$ cat src/rtl/led_status_arbiter_if.sv
// Bundle between the status sources and the LED arbiter.
// Optional macro: LED_BLINK_EN adds the per-source blink request.
// The master side is the group of status sources. The slave side is the arbiter.
interface led_status_arbiter_if #(
  parameter int N_REQ = 4
);

  logic [N_REQ-1:0]         req;
  logic [10*N_REQ-1:0]      pattern;
`ifdef LED_BLINK_EN
  logic [N_REQ-1:0]         blink;
`endif
  logic [N_REQ-1:0]         ack;
  logic [$clog2(N_REQ)-1:0] grant_id;
  logic                     busy;
  logic [9:0]               led_out;

  modport master (
    output req,
    output pattern,
`ifdef LED_BLINK_EN
    output blink,
`endif
    input  ack,
    input  grant_id,
    input  busy,
    input  led_out
  );

  modport slave (
    input  req,
    input  pattern,
`ifdef LED_BLINK_EN
    input  blink,
`endif
    output ack,
    output grant_id,
    output busy,
    output led_out
  );

endinterface

$ cat src/rtl/led_status_arbiter.sv
// Round-robin arbiter that shares the 10 user LEDs between status sources.
// Each grant is shown for at least HOLD_CYCLES clocks. When no source holds
// a grant, the LEDs show IDLE_PATTERN. led_out is active-high and feeds the
// existing LED inversion stage.
// Optional macro: LED_BLINK_EN. When it is defined, a source can ask for its
// pattern to blink, toggling every BLINK_DIV clocks.
module led_status_arbiter #(
  parameter int         N_REQ        = 4,
  parameter int         HOLD_CYCLES  = 25000000,
  parameter logic [9:0] IDLE_PATTERN = 10'b0000000001
`ifdef LED_BLINK_EN
  ,
  parameter int         BLINK_DIV    = 6250000
`endif
) (
  input logic                clk,
  input logic                reset_n,
  led_status_arbiter_if.slave bus
);

  localparam int PW = $clog2(N_REQ);
  localparam int DW = $clog2(HOLD_CYCLES + 1);
  localparam logic [DW-1:0] HOLD_LOAD = DW'(HOLD_CYCLES - 1);
  localparam logic [PW-1:0] LAST_ID   = PW'(N_REQ - 1);

  typedef enum logic {
    IDLE = 1'b0,
    SHOW = 1'b1
  } state_t;

  state_t           state_q,  state_d;
  logic [DW-1:0]    dwell_q,  dwell_d;
  logic [PW-1:0]    rr_ptr_q, rr_ptr_d;
  logic [9:0]       led_q,    led_d;
  logic [N_REQ-1:0] ack_q,    ack_d;
  logic [PW-1:0]    grant_q,  grant_d;
  logic             busy_q,   busy_d;

`ifdef LED_BLINK_EN
  localparam int BW = $clog2(BLINK_DIV + 1);
  localparam logic [BW-1:0] BLINK_LAST = BW'(BLINK_DIV);

  // Latched copy of the granted pattern. led_out alternates between this
  // copy and all-off, so the copy must be kept on its own.
  logic [9:0]    latched_q,  latched_d;
  logic          blink_en_q, blink_en_d;
  logic [BW-1:0] blink_cnt_q, blink_cnt_d;
  logic [BW-1:0] blink_cnt_inc;
  logic          blink_off_q, blink_off_d;
`endif

  logic          win_valid;
  logic [PW-1:0] win_id;
  logic          take;

  // Round-robin pick: first requester at or after rr_ptr, wrapping modulo N_REQ.
  always_comb begin
    win_valid = 1'b0;
    win_id    = '0;
    // The scan runs from the farthest offset back to offset 0, so the last
    // hit written is the closest requester to rr_ptr.
    for (int off = N_REQ - 1; off >= 0; off--) begin
      if (bus.req[(int'(rr_ptr_q) + off) % N_REQ]) begin
        win_valid = 1'b1;
        win_id    = PW'((int'(rr_ptr_q) + off) % N_REQ);
      end
    end
  end

  // Next-state and next-output logic for the IDLE/SHOW controller.
  always_comb begin
    // NOTE: every variable gets a default first. Without it, a path that
    // does not assign the variable would infer a latch.
    state_d  = state_q;
    dwell_d  = dwell_q;
    rr_ptr_d = rr_ptr_q;
    led_d    = led_q;
    ack_d    = '0;
    grant_d  = grant_q;
    busy_d   = busy_q;
    take     = 1'b0;
`ifdef LED_BLINK_EN
    latched_d     = latched_q;
    blink_en_d    = blink_en_q;
    blink_cnt_d   = blink_cnt_q;
    blink_off_d   = blink_off_q;
    blink_cnt_inc = blink_cnt_q + 1'b1;
`endif

    unique case (state_q)
      IDLE: begin
        if (win_valid) take = 1'b1;
      end
      SHOW: begin
        if (dwell_q != '0) begin
          // While the dwell runs, the display is frozen. Source-side changes
          // to req or pattern are ignored until the dwell expires.
          dwell_d = dwell_q - 1'b1;
`ifdef LED_BLINK_EN
          if (blink_cnt_inc == BLINK_LAST) begin
            blink_cnt_d = '0;
            blink_off_d = ~blink_off_q;
          end else begin
            blink_cnt_d = blink_cnt_inc;
          end
          led_d = (blink_en_q && blink_off_d) ? 10'b0 : latched_q;
`endif
        end else if (win_valid) begin
          take = 1'b1;
        end else begin
          // grant_id keeps the last winner so software can see who showed last.
          state_d = IDLE;
          led_d   = IDLE_PATTERN;
          busy_d  = 1'b0;
`ifdef LED_BLINK_EN
          blink_cnt_d = '0;
          blink_off_d = 1'b0;
`endif
        end
      end
    endcase

    // A new grant behaves the same way from IDLE and on re-arbitration.
    if (take) begin
      state_d  = SHOW;
      led_d    = bus.pattern[int'(win_id)*10 +: 10];
      ack_d    = N_REQ'(1) << win_id;
      grant_d  = win_id;
      busy_d   = 1'b1;
      dwell_d  = HOLD_LOAD;
      rr_ptr_d = (win_id == LAST_ID) ? '0 : win_id + 1'b1;
`ifdef LED_BLINK_EN
      latched_d   = bus.pattern[int'(win_id)*10 +: 10];
      blink_en_d  = bus.blink[win_id];
      blink_cnt_d = '0;
      blink_off_d = 1'b0;
`endif
    end
  end

  // State and output registers. Reset aborts any grant in progress, so no
  // ack is left pending after reset is released.
  always_ff @(posedge clk or negedge reset_n) begin
    if (!reset_n) begin
      state_q  <= IDLE;
      dwell_q  <= '0;
      rr_ptr_q <= '0;
      led_q    <= IDLE_PATTERN;
      ack_q    <= '0;
      grant_q  <= '0;
      busy_q   <= 1'b0;
`ifdef LED_BLINK_EN
      latched_q   <= '0;
      blink_en_q  <= 1'b0;
      blink_cnt_q <= '0;
      blink_off_q <= 1'b0;
`endif
    end else begin
      // NOTE: non-blocking assignments make all registers update together
      // from the values they had before the clock edge.
      state_q  <= state_d;
      dwell_q  <= dwell_d;
      rr_ptr_q <= rr_ptr_d;
      led_q    <= led_d;
      ack_q    <= ack_d;
      grant_q  <= grant_d;
      busy_q   <= busy_d;
`ifdef LED_BLINK_EN
      latched_q   <= latched_d;
      blink_en_q  <= blink_en_d;
      blink_cnt_q <= blink_cnt_d;
      blink_off_q <= blink_off_d;
`endif
    end
  end

  assign bus.led_out  = led_q;
  assign bus.ack      = ack_q;
  assign bus.grant_id = grant_q;
  assign bus.busy     = busy_q;

endmodule

$ cat src/flat_wrapper.sv
// flat-port wrapper written by rule: the top's interface ports become plain ports
module led_status_arbiter_flat 
#(
  parameter int         N_REQ        = 4,
  parameter int         HOLD_CYCLES  = 25000000,
  parameter logic [9:0] IDLE_PATTERN = 10'b0000000001

)
  (clk, reset_n, bus_req, bus_pattern, bus_ack, bus_grant_id, bus_busy, bus_led_out);
  led_status_arbiter_if #(.N_REQ(N_REQ)) bus_i ();
  input logic clk;
  input logic reset_n;
  input wire logic [$bits(bus_i.req)-1:0] bus_req;
  input wire logic [$bits(bus_i.pattern)-1:0] bus_pattern;
  output wire logic [$bits(bus_i.ack)-1:0] bus_ack;
  output wire logic [$bits(bus_i.grant_id)-1:0] bus_grant_id;
  output wire logic [$bits(bus_i.busy)-1:0] bus_busy;
  output wire logic [$bits(bus_i.led_out)-1:0] bus_led_out;
  assign bus_i.req = bus_req;
  assign bus_i.pattern = bus_pattern;
  assign bus_ack = bus_i.ack;
  assign bus_grant_id = bus_i.grant_id;
  assign bus_busy = bus_i.busy;
  assign bus_led_out = bus_i.led_out;
  led_status_arbiter #(.N_REQ(N_REQ), .HOLD_CYCLES(HOLD_CYCLES), .IDLE_PATTERN(IDLE_PATTERN)) u_core (.clk(clk), .reset_n(reset_n), .bus(bus_i));
endmodule
$ cat config.mk
export PLATFORM = asap7
export DESIGN_NAME = led_status_arbiter_flat
export DESIGN_NICKNAME = d
export VERILOG_FILES = /design/src/rtl/led_status_arbiter_if.sv /design/src/rtl/led_status_arbiter.sv /design/src/flat_wrapper.sv
export SDC_FILE = /design/constraint.sdc
export NUM_CORES = 1
export LEC_CHECK = 0
export ABC_AREA = 1
export BUFFER_PORTS_ARGS = -buffer_cell BUFx4_ASAP7_75t_R
export CELL_PAD_IN_SITES_DETAIL_PLACEMENT = 1
export CELL_PAD_IN_SITES_GLOBAL_PLACEMENT = 2
export CORE_UTILIZATION = 40
export CORNER = WC
export DETAILED_ROUTE_END_ITERATION = 6
export PLACE_DENSITY = 0.87
export SYNTH_ARGS = -nofsm -noshare
export SYNTH_HDL_FRONTEND = slang
export SYNTH_SLANG_ARGS = --single-unit
$ cat constraint.sdc
# times in ps, capacitances in fF
create_clock -name clk -period 750 [get_ports clk]
set_input_delay 150 -clock clk [delete_from_list [all_inputs] [get_ports clk]]
set_output_delay 150 -clock clk [all_outputs]
set_load 5 [all_outputs]
==> Yosys cells after proc, flatten, opt, wreduce, memory -nomap -nowiden <==
Index checks and enable logic that the tools add are counted.
{ "op_classes": {"n_addsub": 5, "multipliers": 1, "n_lt_le_gt_ge": 4, "n_eq_ne": 3, "shift": 2, "n_mux": 38, "bitwise": 4, "reduce_logical": 8} }
{ "ops": {"columns": ["operator", "count"], "rows": [
  ["25-bit two-way mux", 3],
  ["10-bit two-way mux", 4],
  ["40-bit by 32-bit variable part select with 10-bit output", 1],
  ["25-bit nonzero test", 1],
  ["25-bit by 1-bit subtractor with 25-bit output (second input constant)", 1],
  ["1-bit two-way mux", 20],
  ["3-bit by 4-bit less-than comparator with 1-bit output (second input constant)", 3],
  ["2-bit two-way mux", 5],
  ["1-bit binary-select mux with 2-bit select", 4],
  ["2-bit OR reduction", 3],
  ["2-bit by 3-bit multiplier with 5-bit output (second input constant)", 1],
  ["2-bit by 1-bit adder with 2-bit output (second input constant)", 2],
  ["2-bit adder (second input constant)", 2],
  ["4-bit two-way mux", 1],
  ["2-bit nonzero test", 2],
  ["1-bit by 2-bit left shift with 4-bit output (first input constant)", 1],
  ["1-bit bitwise AND (first input constant)", 3],
  ["2-bit by 3-bit less-than comparator with 1-bit output (second input constant)", 1],
  ["3-bit AND reduction", 1],
  ["2-bit == test (second input constant)", 1],
  ["2-bit by 1-bit != test with 1-bit output (second input constant)", 1],
  ["2-bit != test (second input constant)", 1],
  ["1-bit one-hot mux with 2 select lines", 1],
  ["2-bit AND reduction", 1],
  ["1-bit inverter", 1]
]} }
{ "word_totals": {"ff_bits": 45, "in_bits": 46, "output_inout_bits": 17, "elab_cells": 72} }

==> Depth between registers and ports, before layout <==
Gate-level depths: netlist of run 1.
{ "depth": {"ltp_word": 15, "mapped_depth": 14, "ltp_nobuf": 12} }

==> Least setup slack after synthesis of run 1 <==
Ideal clock, no wire load.
{ "synth_path": {"path_type": "in2reg", "startpoint": "input bus_req[3]", "endpoint": "register u_core.dwell_q[15]", "setup_time_ps": 38.3, "arrival_ps": 464.6, "required_ps": 711.7, "setup_slack_ps": 247.1, "stages": 10, "path_buffers": 1, "path_cell_list": "INVx1 -> NAND2x1 -> NAND2x1 -> AND2x2 -> AND3x2 -> INVx2 -> NAND2x2 -> BUFx4f -> OAI21x1 -> OAI21x1"} }
{ "synth_via": {"elab_chain_len": 12, "elab_cells_between_ends": 22, "classes_between": "19 x mux; 3 x reduce/logical"} }
{ "synth_lines": {"columns": ["element", "line_no", "text"], "rows": [
  ["start: declaration", "flat_wrapper.sv:13", "input wire logic [$bits(bus_i.req)-1:0] bus_req;"],
  ["1-bit binary-select mux with 2-bit select", "led_status_arbiter.sv:63", "if (bus.req[(int'(rr_ptr_q) + off) % N_REQ]) begin"],
  ["1-bit two-way mux (implied by the code) (2 in series)", "led_status_arbiter.sv:63", null],
  ["1-bit two-way mux (3 in series)", "led_status_arbiter.sv:63", null],
  ["1-bit two-way mux *", "led_status_arbiter.sv:63", null],
  ["1-bit two-way mux *", "led_status_arbiter.sv:92, led_status_arbiter.sv:108", null],
  ["1-bit two-way mux", "led_status_arbiter.sv:95", "if (dwell_q != '0) begin"],
  ["1-bit one-hot mux with 2 select lines *", "led_status_arbiter.sv:90", "unique case (state_q)"],
  ["2-bit nonzero test (no line)", null, null],
  ["2-bit AND reduction (no line)", null, null],
  ["end signal: assignment", "led_status_arbiter.sv:162", "dwell_q <= dwell_d;"],
  ["end: declaration", "led_status_arbiter.sv:32", "logic [DW-1:0] dwell_q, dwell_d;"]
]} }
Mark *: on every way between the ends. The rest lies on a longest branch, timed or not. The select of a mux whose other input is x is not followed.
A chain may end at the register's enable or synchronous reset.

==> Final worst setup path of run 1 <==
{ "layout_path": {"startpoint": "register u_core.rr_ptr_q[0]", "endpoint": "register u_core.dwell_q[23]"} }
{ "layout_via": {"elab_chain_len": 13, "elab_cells_between_ends": 25, "classes_between": "3 x add/sub; 19 x mux; 3 x reduce/logical"} }
{ "layout_lines": {"columns": ["element", "line_no", "text"], "rows": [
  ["start: declaration", "led_status_arbiter.sv:33", "logic [PW-1:0] rr_ptr_q, rr_ptr_d;"],
  ["start signal: assignment", "led_status_arbiter.sv:163", "rr_ptr_q <= rr_ptr_d;"],
  ["2-bit adder", "led_status_arbiter.sv:63", null],
  ["1-bit binary-select mux with 2-bit select", "led_status_arbiter.sv:63", null],
  ["1-bit two-way mux (implied by the code) (2 in series)", "led_status_arbiter.sv:63", null],
  ["1-bit two-way mux (3 in series)", "led_status_arbiter.sv:63", null],
  ["1-bit two-way mux *", "led_status_arbiter.sv:63", null],
  ["1-bit two-way mux *", "led_status_arbiter.sv:92, led_status_arbiter.sv:108", null],
  ["1-bit two-way mux", "led_status_arbiter.sv:95", null],
  ["1-bit one-hot mux with 2 select lines *", "led_status_arbiter.sv:90", null],
  ["2-bit nonzero test (no line)", null, null],
  ["2-bit AND reduction (no line)", null, null]
]} }
Marks and branches as above.

==> results.sh, run 1 <==
export IMPL_fp_row_count=41
export IMPL_cts_hold_fix_buffers=0
export IMPL_clock_tree_htree_level_count=2
export IMPL_cpLargestDelayFamily="simple AND/OR/NAND/NOR gates"
export IMPL_ir_worst_vdd_mv=1.16
export IMPL_drc_errors=0
export IMPL_synth_largest_area_cell="DFFASRHQNx1"
export IMPL_tightestPinTransition_ps=189
export IMPL_post_synth_inst_count=401
export IMPL_yosysWarningCount=1
export IMPL_setup_viol=0
export IMPL_wl_per_cell_um=1.74
export IMPL_pin_count_of_the_biggest_net_entering_global_routing=46
export IMPL_clkSlewWorstSetupHoldPaths_ps=42
export IMPL_dp_final_hpwl_um=836
export IMPL_worst_path_max_fanout=17
export IMPL_via_per_inst=5.94
export IMPL_buffers_and_inverters_on_the_worst_path=3
export IMPL_syn_to_final_growth_pct=19.5
export IMPL_slowest_stage="DFFASRHQNx1"
export IMPL_num_vias=3487
export IMPL_drtAntennaViolNets=0
export IMPL_total_leakage_power_nw=717
export IMPL_clock_tree_buffer_depth=2
export IMPL_finalMaxSlewViolations=0
export IMPL_timing_fmax_ghz=1.48
export IMPL_syn_mean_instance_area_um2=0.125
export IMPL_ctsRootBufferMaster="BUFx4"
export IMPL_worst_r2r_startpoint="u_core.rr_ptr_q[0]"
export IMPL_global_route_wire_length_before_repair_um=1760
export IMPL_rsz0062_at_grt="no"
export IMPL_power_density_nw_per_um2=1440
export IMPL_critPathMaxStageDelay_ps=157
export IMPL_post_synth_num_cell_types=32
export IMPL_cts_buffers=5
export IMPL_dr_pass1_iters=2
export IMPL_cts_repair_resize_count=0
export IMPL_stdcell_count=587
export IMPL_finalWeightedCongestion=0.519
export IMPL_worst_ep_arrival_time_ps=726
export IMPL_run_status="finished, final reports clean"
export IMPL_synth_sequential_area_ratio=0.342
export IMPL_synth_top_flop_cell="DFFASRHQNx1"
export IMPL_worst_endpoint_required_ps=803
export IMPL_grt_ovfl_total=0
export IMPL_floorplan_io_pins=63
export IMPL_clkLatencyLatePin_ps=84
export IMPL_synth_seq_cells=45
export IMPL_layout_worst_path_cycle_share=0.898
export IMPL_layout_filler_cells=883
export IMPL_fin_setup_tns_ps=0
export IMPL_area_sequential_um2=17.1
export IMPL_drt_wl_total_um=1020
export IMPL_hold_violations=0
export IMPL_hold_path_class="input pin to asynchronous set/reset pin"
export IMPL_clock_skew_ps=5.59
export IMPL_design_die_area_um2=174
export IMPL_endpoint_kind="register"
export IMPL_cts_sink_count=45
export IMPL_post_route_cell_area_um2=59.7
export IMPL_yosysMostFrequentCell="OAI21x1"
export IMPL_die_width_um=13.2
export IMPL_placed_area_um2=58.9
export IMPL_max_cap_violations=0
export IMPL_tritoncts="done"
export IMPL_synth_area_um2=49.9
export IMPL_fraction_of_final_layout_cells_with_drive_strength_greater_than_1=0.255
export IMPL_die_y_extent_um=13.2
export IMPL_critPathKind="register to register"
export IMPL_synth_top_cells_by_count="OAI21x1, INVx1, DFFASRHQNx1, NOR2x1, NAND2x1"
export IMPL_rrSetupSlack_ps=76
export IMPL_synthDominantCellAreaShare=0.342
export IMPL_numPortBuffers=62
export IMPL_grtUsageTotal=0.0774
export IMPL_antenna_cells=0
export IMPL_dp_cells=579
export IMPL_initial_utilization=0.406
export IMPL_start_kind="register"
export IMPL_critPathLaunch="u_core.rr_ptr_q[0]"
export IMPL_timing_max_slew_rel_slack=0.408
export IMPL_post_route_min_period_ps=674
export IMPL_core_um2=123
export IMPL_area_used_by_multi_input_combinational_logic_um2=27.6
export IMPL_post_cts_setup_buffer_count=0
export IMPL_timing_critical_path_cells="BUFx2 -> NAND2x1 -> NAND2x1 -> AND2x2 -> AND3x2 -> INVx2 -> NAND2x2 -> BUFx2 -> OAI21x1 -> OAI21x1"
export IMPL_post_synth_main_area_contributors="DFFASRHQNx1, OAI21x1, NOR2x1"
export IMPL_first_global_vias=3691
export IMPL_dr_first_iter_drc_count=67
export IMPL_finalNetCount=550
export IMPL_synth_async_reset_ratio=1.00
==> metal layers <==
layer | GRT usage | routed length, um | vias to the layer above
M7 | 0 | 0 | -
M6 | 0 | 0 | 0
M5 | 0.0210 | 26 | 0
M4 | 0.0354 | 95 | 29
M3 | 0.157 | 512 | 128
M2 | 0.165 | 391 | 1913
M1 | - | - | 1417
==> final timing paths <==
| kind | to | depth (start not counted) |
|---|---|---|
| max | u_core.dwell_q[23] | 10 |
| min | u_core.dwell_q[23] | 1 |
| max reg2reg | u_core.dwell_q[23] | 10 |
| min reg2reg | u_core.bus.busy | 1 |
| max in group asynchronous | u_core.bus.led_out[0] | 1 |
| min in group clk | u_core.bus.busy | 1 |
==> placed cells by master (no fill, tap or decap), drive strengths merged <==
| cell | count |
|---|---|
| AO21 | 21 |
| AND2 | 34 |
| NAND3 | 4 |
| BUF | 75 |
| AND4 | 5 |
| DFFASRHQN | 45 |
| AOI22 | 1 |
| TIEHI | 45 |
| NAND2 | 43 |
| OR3 | 1 |
| OA21 | 1 |
| XOR2 | 4 |
| AND3 | 23 |
| AOI21 | 14 |
| OAI21 | 67 |
| NOR2 | 47 |
| NOR3 | 1 |
| INV | 70 |
| XNOR2 | 4 |
==> sequential cells by signal (all words and copies together), names as in the netlist <==
name,cells
u_core.bus.ack,4
u_core.bus.busy,1
u_core.bus.grant_id,2
u_core.bus.led_out,10
u_core.dwell_q,25
u_core.rr_ptr_q,2
u_core.state_q,1
==> metrics by stage <==
| stage | util | total power, W | worst slack, ps | hold slack [ps] |
|---|---|---|---|---|
| 5_1_grt | 0.484 | 0.0000902 | 47.8 | 90.4 |
| 6_report | 0.484 | 0.0000861 | 76.3 | 90.6 |
| 2_1_floorplan | - | 0.0000506 | 247 | 79.9 |
| 3_3_place_gp | 0.478 | 0.0000567 | 93.8 | 92.0 |
| 4_1_cts | 0.484 | 0.0000872 | 75.8 | 91.5 |
| 3_5_place_dp | 0.478 | 0.0000568 | 80.5 | 92.1 |
==> area by class of cell <==
type	instances	area share
clock buffer	6	0.00978
timing repair buffer	69	0.115
tap	82	0.0401
sequential	45	0.286
inverter	68	0.0513
tie	45	0.0330
clock inverter	2	0.00293
multi-input combinational	270	0.462
==> cells by family after synthesis <==
| group | Yosys count | synth area share |
|---|---|---|
| other | 1 | 0.000876 |
| AND/OR/NAND/NOR | 158 | 0.295 |
| buffers and inverters | 85 | 0.105 |
| flip-flops | 45 | 0.342 |
| XOR/XNOR | 8 | 0.0263 |
| AO/OA/AOI/OAI | 104 | 0.231 |
==> power by group <==
| group | switching, W | internal, W | total (W) |
|---|---|---|---|
| clock network | 0.0000191 | 0.0000116 | 0.0000307 |
| registers | 0 | 0.0000372 | 0.0000373 |
| logic | 0.00000967 | 0.00000790 | 0.0000182 |
| total | 0.0000288 | 0.0000566 | 0.0000861 |
Power figures use the tool's default switching activity.
==> run 2: changes to the inputs <==
MAX_ROUTING_LAYER = M5   (was unset)
==> run 2 against run 1 <==
  * Via count about the same
  * Flip-flop and latch count unchanged
  * Sequential power about the same
  * Worst setup slack got worse by 2.4 ps
  * Routed wire length increased by 0.39%
  * First-iteration DRC count decreased by 10%
  * Combinational power about the same
  * Hold slack got worse by 1.9 ps
  * Register-to-register slack got worse by 2 ps
  * Final cell count unchanged
  * Non-clock buffer count unchanged
  * Highest routed layer unchanged
==> results.sh, run 2 (same netlist as run 1, synthesis figures left out) <==
export IMPL_run_status="finished, final reports clean"
export IMPL_stdcell_count=587
export IMPL_fp_row_count=41
export IMPL_tightestPinTransition_ps=198
export IMPL_dr_first_iter_drc_count=60
export IMPL_worst_path_max_fanout=17
export IMPL_worst_ep_arrival_time_ps=729
export IMPL_worst_r2r_startpoint="u_core.rr_ptr_q[0]"
export IMPL_cts_repair_resize_count=0
export IMPL_worstRegToRegCells=10
export IMPL_dp_final_hpwl_um=841
export IMPL_core_um2=123
export IMPL_dr_pass1_iters=2
export IMPL_critPathKind="register to register"
export IMPL_total_power_w=0.0000862
export IMPL_floorplan_io_pins=63
export IMPL_rsz0062_at_grt="no"
export IMPL_drt_wl_total_um=1030
export IMPL_cts_buffers=5
export IMPL_wl_per_cell_um=1.75
export IMPL_design_die_area_um2=174
export IMPL_hold_violations=0
export IMPL_buffers_and_inverters_on_the_worst_path=3
export IMPL_timing_critical_path_cells="BUFx2 -> NAND2x1 -> NAND2x1 -> AND2x2 -> AND3x2 -> INVx2 -> NAND2x2 -> BUFx2 -> OAI21x1 -> OAI21x1"
export IMPL_antenna_cells=0
export IMPL_worst_endpoint_required_ps=803
export IMPL_cts_sink_count=45
export IMPL_post_route_min_period_ps=676
export IMPL_endpoint_kind="register"
export IMPL_via_per_inst=5.94
export IMPL_max_cap_violations=0
export IMPL_cpLargestDelayFamily="simple AND/OR/NAND/NOR gates"
export IMPL_cts_hold_fix_buffers=0
export IMPL_ir_worst_vdd_mv=1.20
export IMPL_hold_path_class="input pin to asynchronous set/reset pin"
export IMPL_timing_fmax_ghz=1.48
export IMPL_power_combinational_fraction=0.211
export IMPL_power_density_nw_per_um2=1450
export IMPL_post_cts_setup_buffer_count=0
export IMPL_clock_tree_htree_level_count=2
export IMPL_most_flops_register="u_core.dwell_q"
export IMPL_swShare=0.335
export IMPL_finalMaxSlewViolations=0
export IMPL_first_global_vias=3658
export IMPL_rr_endpoint="u_core.dwell_q[23]"
export IMPL_tritoncts="done"
export IMPL_ctsRootBufferMaster="BUFx4"
export IMPL_dp_cells=579
export IMPL_rrSetupSlack_ps=74
export IMPL_die_width_um=13.2
export IMPL_syn_to_final_growth_pct=19.5
export IMPL_finalNetCount=550
export IMPL_die_y_extent_um=13.2
export IMPL_placed_area_um2=58.9
export IMPL_layout_worst_path_cycle_share=0.901
export IMPL_clkLatencyLatePin_ps=86
export IMPL_start_kind="register"
export IMPL_grt_ovfl_total=0
export IMPL_seq_power_share=0.433
export IMPL_grtUsageTotal=0.0999
export IMPL_setup_viol=0
export IMPL_drc_errors=0
export IMPL_fraction_of_final_layout_cells_with_drive_strength_greater_than_1=0.255
export IMPL_clkSlewWorstSetupHoldPaths_ps=42
export IMPL_drtAntennaViolNets=0
export IMPL_initial_utilization=0.406
export IMPL_total_leakage_power_nw=717
export IMPL_post_route_cell_area_um2=59.7
export IMPL_finalWeightedCongestion=0.548
export IMPL_num_vias=3488
export IMPL_clock_skew_ps=6.65
export IMPL_p_sw_w=0.0000288
export IMPL_critPathMaxStageDelay_ps=156
export IMPL_global_route_wire_length_before_repair_um=1730
export IMPL_pin_count_of_the_biggest_net_entering_global_routing=46
export IMPL_clock_tree_buffer_depth=2
export IMPL_fin_setup_tns_ps=0
export IMPL_layout_cells_most_common_list="OAI21x1, BUFx4, INVx1"
export IMPL_timing_max_slew_rel_slack=0.382
export IMPL_numPortBuffers=62
export IMPL_slowest_stage="DFFASRHQNx1"
export IMPL_cell_internal_pwr_w=0.0000567
export IMPL_power_share_clock=0.356
export IMPL_largest_register_ffs=25
## run 2: metrics by stage
| step | utilization | setup slack, ps | hold WS [ps] |
|---|---|---|---|
| 3_5_place_dp | 0.478 | 79.1 | 91.1 |
| 2_1_floorplan | - | 247 | 79.9 |
| 4_1_cts | 0.484 | 73.3 | 90.4 |
| 6_report | 0.484 | 74.0 | 88.7 |
| 3_3_place_gp | 0.478 | 93.8 | 92.0 |
| 5_1_grt | 0.484 | 41.2 | 88.7 |
## run 2: cell type report
| class | count | area [um2] |
|---|---|---|
| multi-input combinational | 270 | 27.6 |
| tie | 45 | 1.97 |
| fill | 888 | 63.5 |
| tap | 82 | 2.39 |
| inverter | 68 | 3.06 |
| sequential | 45 | 17.1 |
| timing repair buffer | 69 | 6.84 |
| clock buffer | 6 | 0.583 |
| clock inverter | 2 | 0.175 |
## run 2: routing by layer
layer | up-vias | routed length [um] | share of wire | track usage
M7 | - | 0 | 0 | -
M6 | 0 | 0 | 0 | -
M5 | 0 | 24 | 0.023 | 0.0198
M4 | 29 | 83 | 0.081 | 0.0334
M3 | 133 | 519 | 0.50 | 0.156
M2 | 1908 | 401 | 0.39 | 0.164
M1 | 1418 | - | - | -
## run 2: power groups by stage
stage	Sequential, W	Combinational [W]	Clock, W
2_1_floorplan	0.0000386	0.0000120	0
5_1_grt	0.0000373	0.0000194	0.0000331
3_5_place_dp	0.0000386	0.0000183	0
4_1_cts	0.0000373	0.0000183	0.0000313
6_report	0.0000373	0.0000182	0.0000307
3_3_place_gp	0.0000386	0.0000181	0
## run 2: how the worst max path moves through the flow
stage / start / to / slack [ps] / cells after the start
2_1_floorplan: bus_req[3] / u_core.dwell_q[15] / 247 / 10
3_3_place_gp: u_core.rr_ptr_q[0] / u_core.dwell_q[23] / 94 / 10
3_5_place_dp: u_core.rr_ptr_q[0] / u_core.dwell_q[23] / 79 / 10
4_1_cts: u_core.rr_ptr_q[0] / u_core.dwell_q[23] / 73 / 10
5_1_grt: u_core.rr_ptr_q[0] / u_core.dwell_q[23] / 41 / 10
6_report: u_core.rr_ptr_q[0] / u_core.dwell_q[23] / 74 / 10
==> run 3: changes to the inputs <==
CORE_UTILIZATION = 37   (was 40)
PLACE_DENSITY = 0.81   (was 0.87)
clock period = 710 ps   (was 750 ps; I/O delays follow)
==> run 3 against run 2 <==
  * Clock power rose by 10%
  * Combinational power grew 5%
  * First-iteration DRC count decreased by 23%
  * Critical path depth did not move
  * Register-to-register slack gained 9 ps
  * Hold slack worse by 1.6 ps
  * Sequential share of layout area down 0.18 points
  * Final cell count rose by 0.68%
  * Power rose by 7.3%
  * Critical path type unchanged
==> results.sh, run 3 (same netlist as run 1, synthesis figures left out) <==
export IMPL_worst_path_max_fanout=15
export IMPL_grtUsageTotal=0.0937
export IMPL_syn_to_final_growth_pct=20.2
export IMPL_grt_util_m2=0.156
export IMPL_drt_wl_total_um=1000
export IMPL_endpoint_kind="register"
export IMPL_fin_setup_tns_ps=0
export IMPL_pnr_worst_setup_slack_ps=82.7
export IMPL_cpLargestDelayFamily="simple AND/OR/NAND/NOR gates"
export IMPL_buffers_and_inverters_on_the_worst_path=3
export IMPL_grtUsagem4=0.0330
export IMPL_worst_endpoint_required_ps=762
export IMPL_run_status="finished, final reports clean"
export IMPL_design_die_area_um2=185
export IMPL_cts_buffers=5
export IMPL_power_density_nw_per_um2=1540
export IMPL_critPathMaxStageDelay_ps=157
export IMPL_layout_cells_most_common_list="OAI21x1, BUFx4, INVx1"
export IMPL_timing_critical_path_cells="BUFx6f -> NAND2x1 -> NAND2x1 -> AND2x2 -> AND3x2 -> INVx2 -> NAND2x2 -> BUFx2 -> OAI21x1 -> OAI21x1"
export IMPL_drc_errors=0
export IMPL_clock_tree_htree_level_count=2
export IMPL_dp_cells=584
export IMPL_core_um2=131
export IMPL_setup_viol=0
export IMPL_hold_violations=0
export IMPL_dp_final_hpwl_um=807
export IMPL_largest_register_ffs=25
export IMPL_grt_ovfl_total=0
export IMPL_cts_sink_count=45
export IMPL_finalNetCount=553
export IMPL_rrSetupSlack_ps=83
export IMPL_clock_skew_ps=5.11
export IMPL_drtAntennaViolNets=0
export IMPL_clkLatencyLatePin_ps=83
export IMPL_cts_repair_resize_count=0
export IMPL_die_width_um=13.6
export IMPL_max_cap_violations=0
export IMPL_floorplan_io_pins=63
export IMPL_crit_cells=10
export IMPL_ir_worst_vdd_mv=0.707
export IMPL_hold_path_class="input pin to asynchronous set/reset pin"
export IMPL_slowest_stage="DFFASRHQNx1"
export IMPL_dr_first_iter_drc_count=46
export IMPL_initial_utilization=0.381
export IMPL_tritoncts="done"
export IMPL_dr_pass1_iters=3
export IMPL_fp_row_count=42
export IMPL_layout_core_utilization=0.458
export IMPL_gr_max_usage_layer="M2"
export IMPL_most_flops_register="u_core.dwell_q"
export IMPL_critPathKind="register to register"
export IMPL_cts_hold_fix_buffers=0
export IMPL_preCtsSetupSlack_ps=83.2
export IMPL_pin_count_of_the_biggest_net_entering_global_routing=46
export IMPL_worstRegToRegCells=10
export IMPL_die_y_extent_um=13.6
export IMPL_wl_per_cell_um=1.70
export IMPL_layout_worst_path_cycle_share=0.883
export IMPL_rsz0062_at_grt="no"
export IMPL_timing_max_slew_rel_slack=0.400
export IMPL_finalMaxSlewViolations=0
export IMPL_finalWeightedCongestion=0.552
export IMPL_first_global_vias=3646
export IMPL_fraction_of_final_layout_cells_with_drive_strength_greater_than_1=0.258
export IMPL_post_cts_setup_buffer_count=0
export IMPL_timing_fmax_ghz=1.59
export IMPL_total_power_w=0.0000925
export IMPL_post_route_min_period_ps=627
export IMPL_worst_ep_arrival_time_ps=679
export IMPL_tightestPinTransition_ps=192
export IMPL_stdcell_count=591
export IMPL_start_kind="register"
export IMPL_antenna_cells=0
export IMPL_clock_tree_buffer_depth=2
export IMPL_global_route_wire_length_before_repair_um=1690
export IMPL_numPortBuffers=62
export IMPL_ctsRootBufferMaster="BUFx4"
export IMPL_num_vias=3441
export IMPL_via_per_inst=5.82
export IMPL_m3_usage=0.144
export IMPL_clkSlewWorstSetupHoldPaths_ps=38
export IMPL_total_leakage_power_nw=728
==> run 3: changes by cell type in the layout (fill, tap and decap cells not counted) <==
cell | previous run | this run
BUFx6f | 0 | 1
BUFx2 | 8 | 9
BUFx10 | 0 | 1
INVx4 | 2 | 0
INVx3 | 2 | 3
==> run 3: path summary, 6_finish.rpt <==
check,startpoint,end
min in group clk,u_core.bus.busy,u_core.bus.busy
setup / recovery,u_core.rr_ptr_q[0],u_core.dwell_q[23]
setup reg to reg,u_core.rr_ptr_q[0],u_core.dwell_q[23]
hold reg to reg,u_core.bus.busy,u_core.bus.busy
max in group asynchronous,reset_n,u_core.bus.led_out[0]
hold / removal,reset_n,u_core.dwell_q[12]
==> run 3: layout make-up <==
cell class	count	area, um2
inverter	68	3.06
timing repair buffer	72	7.13
sequential	45	17.1
tie	45	1.97
tap	84	2.45
clock buffer	6	0.714
multi-input combinational	270	27.6
clock inverter	1	0.0729
fill	955	71.0
==> run 3: where the power goes <==
| part | leakage (nW) | internal [W] | total, W | switching [W] |
|---|---|---|---|---|
| clock | 13.6 | 0.0000151 | 0.0000338 | 0.0000187 |
| sequential | 105 | 0.0000393 | 0.0000394 | 0 |
| combinational | 609 | 0.00000841 | 0.0000192 | 0.0000102 |
| total | 728 | 0.0000628 | 0.0000925 | 0.0000289 |
==> run 3: per-layer routing <==
metal	share of wire	wire, um	vias to the layer above
M7	0	0	-
M3	0.48	486	112
M5	0.023	23	0
M2	0.41	415	1884
M1	-	-	1422
M4	0.079	79	23
M6	0	0	0
==> run 3: worst register-to-register path, delay by kind of cell, from the launching register on <==
kind                   cells  stage delay (ps)
flip-flops                 1              157
AO/OA/AOI/OAI              2               52
AND/OR/NAND/NOR            5              216
buffers and inverters      3              172
==> run 3: stage by stage <==
stage	cell area, um2	hold slack (ps)
6_report	60.0	87.1
5_1_grt	60.0	86.7
4_1_cts	60.0	86.5
3_5_place_dp	59.3	87.1
3_3_place_gp	59.3	86.5
2_1_floorplan	51.9	79.9
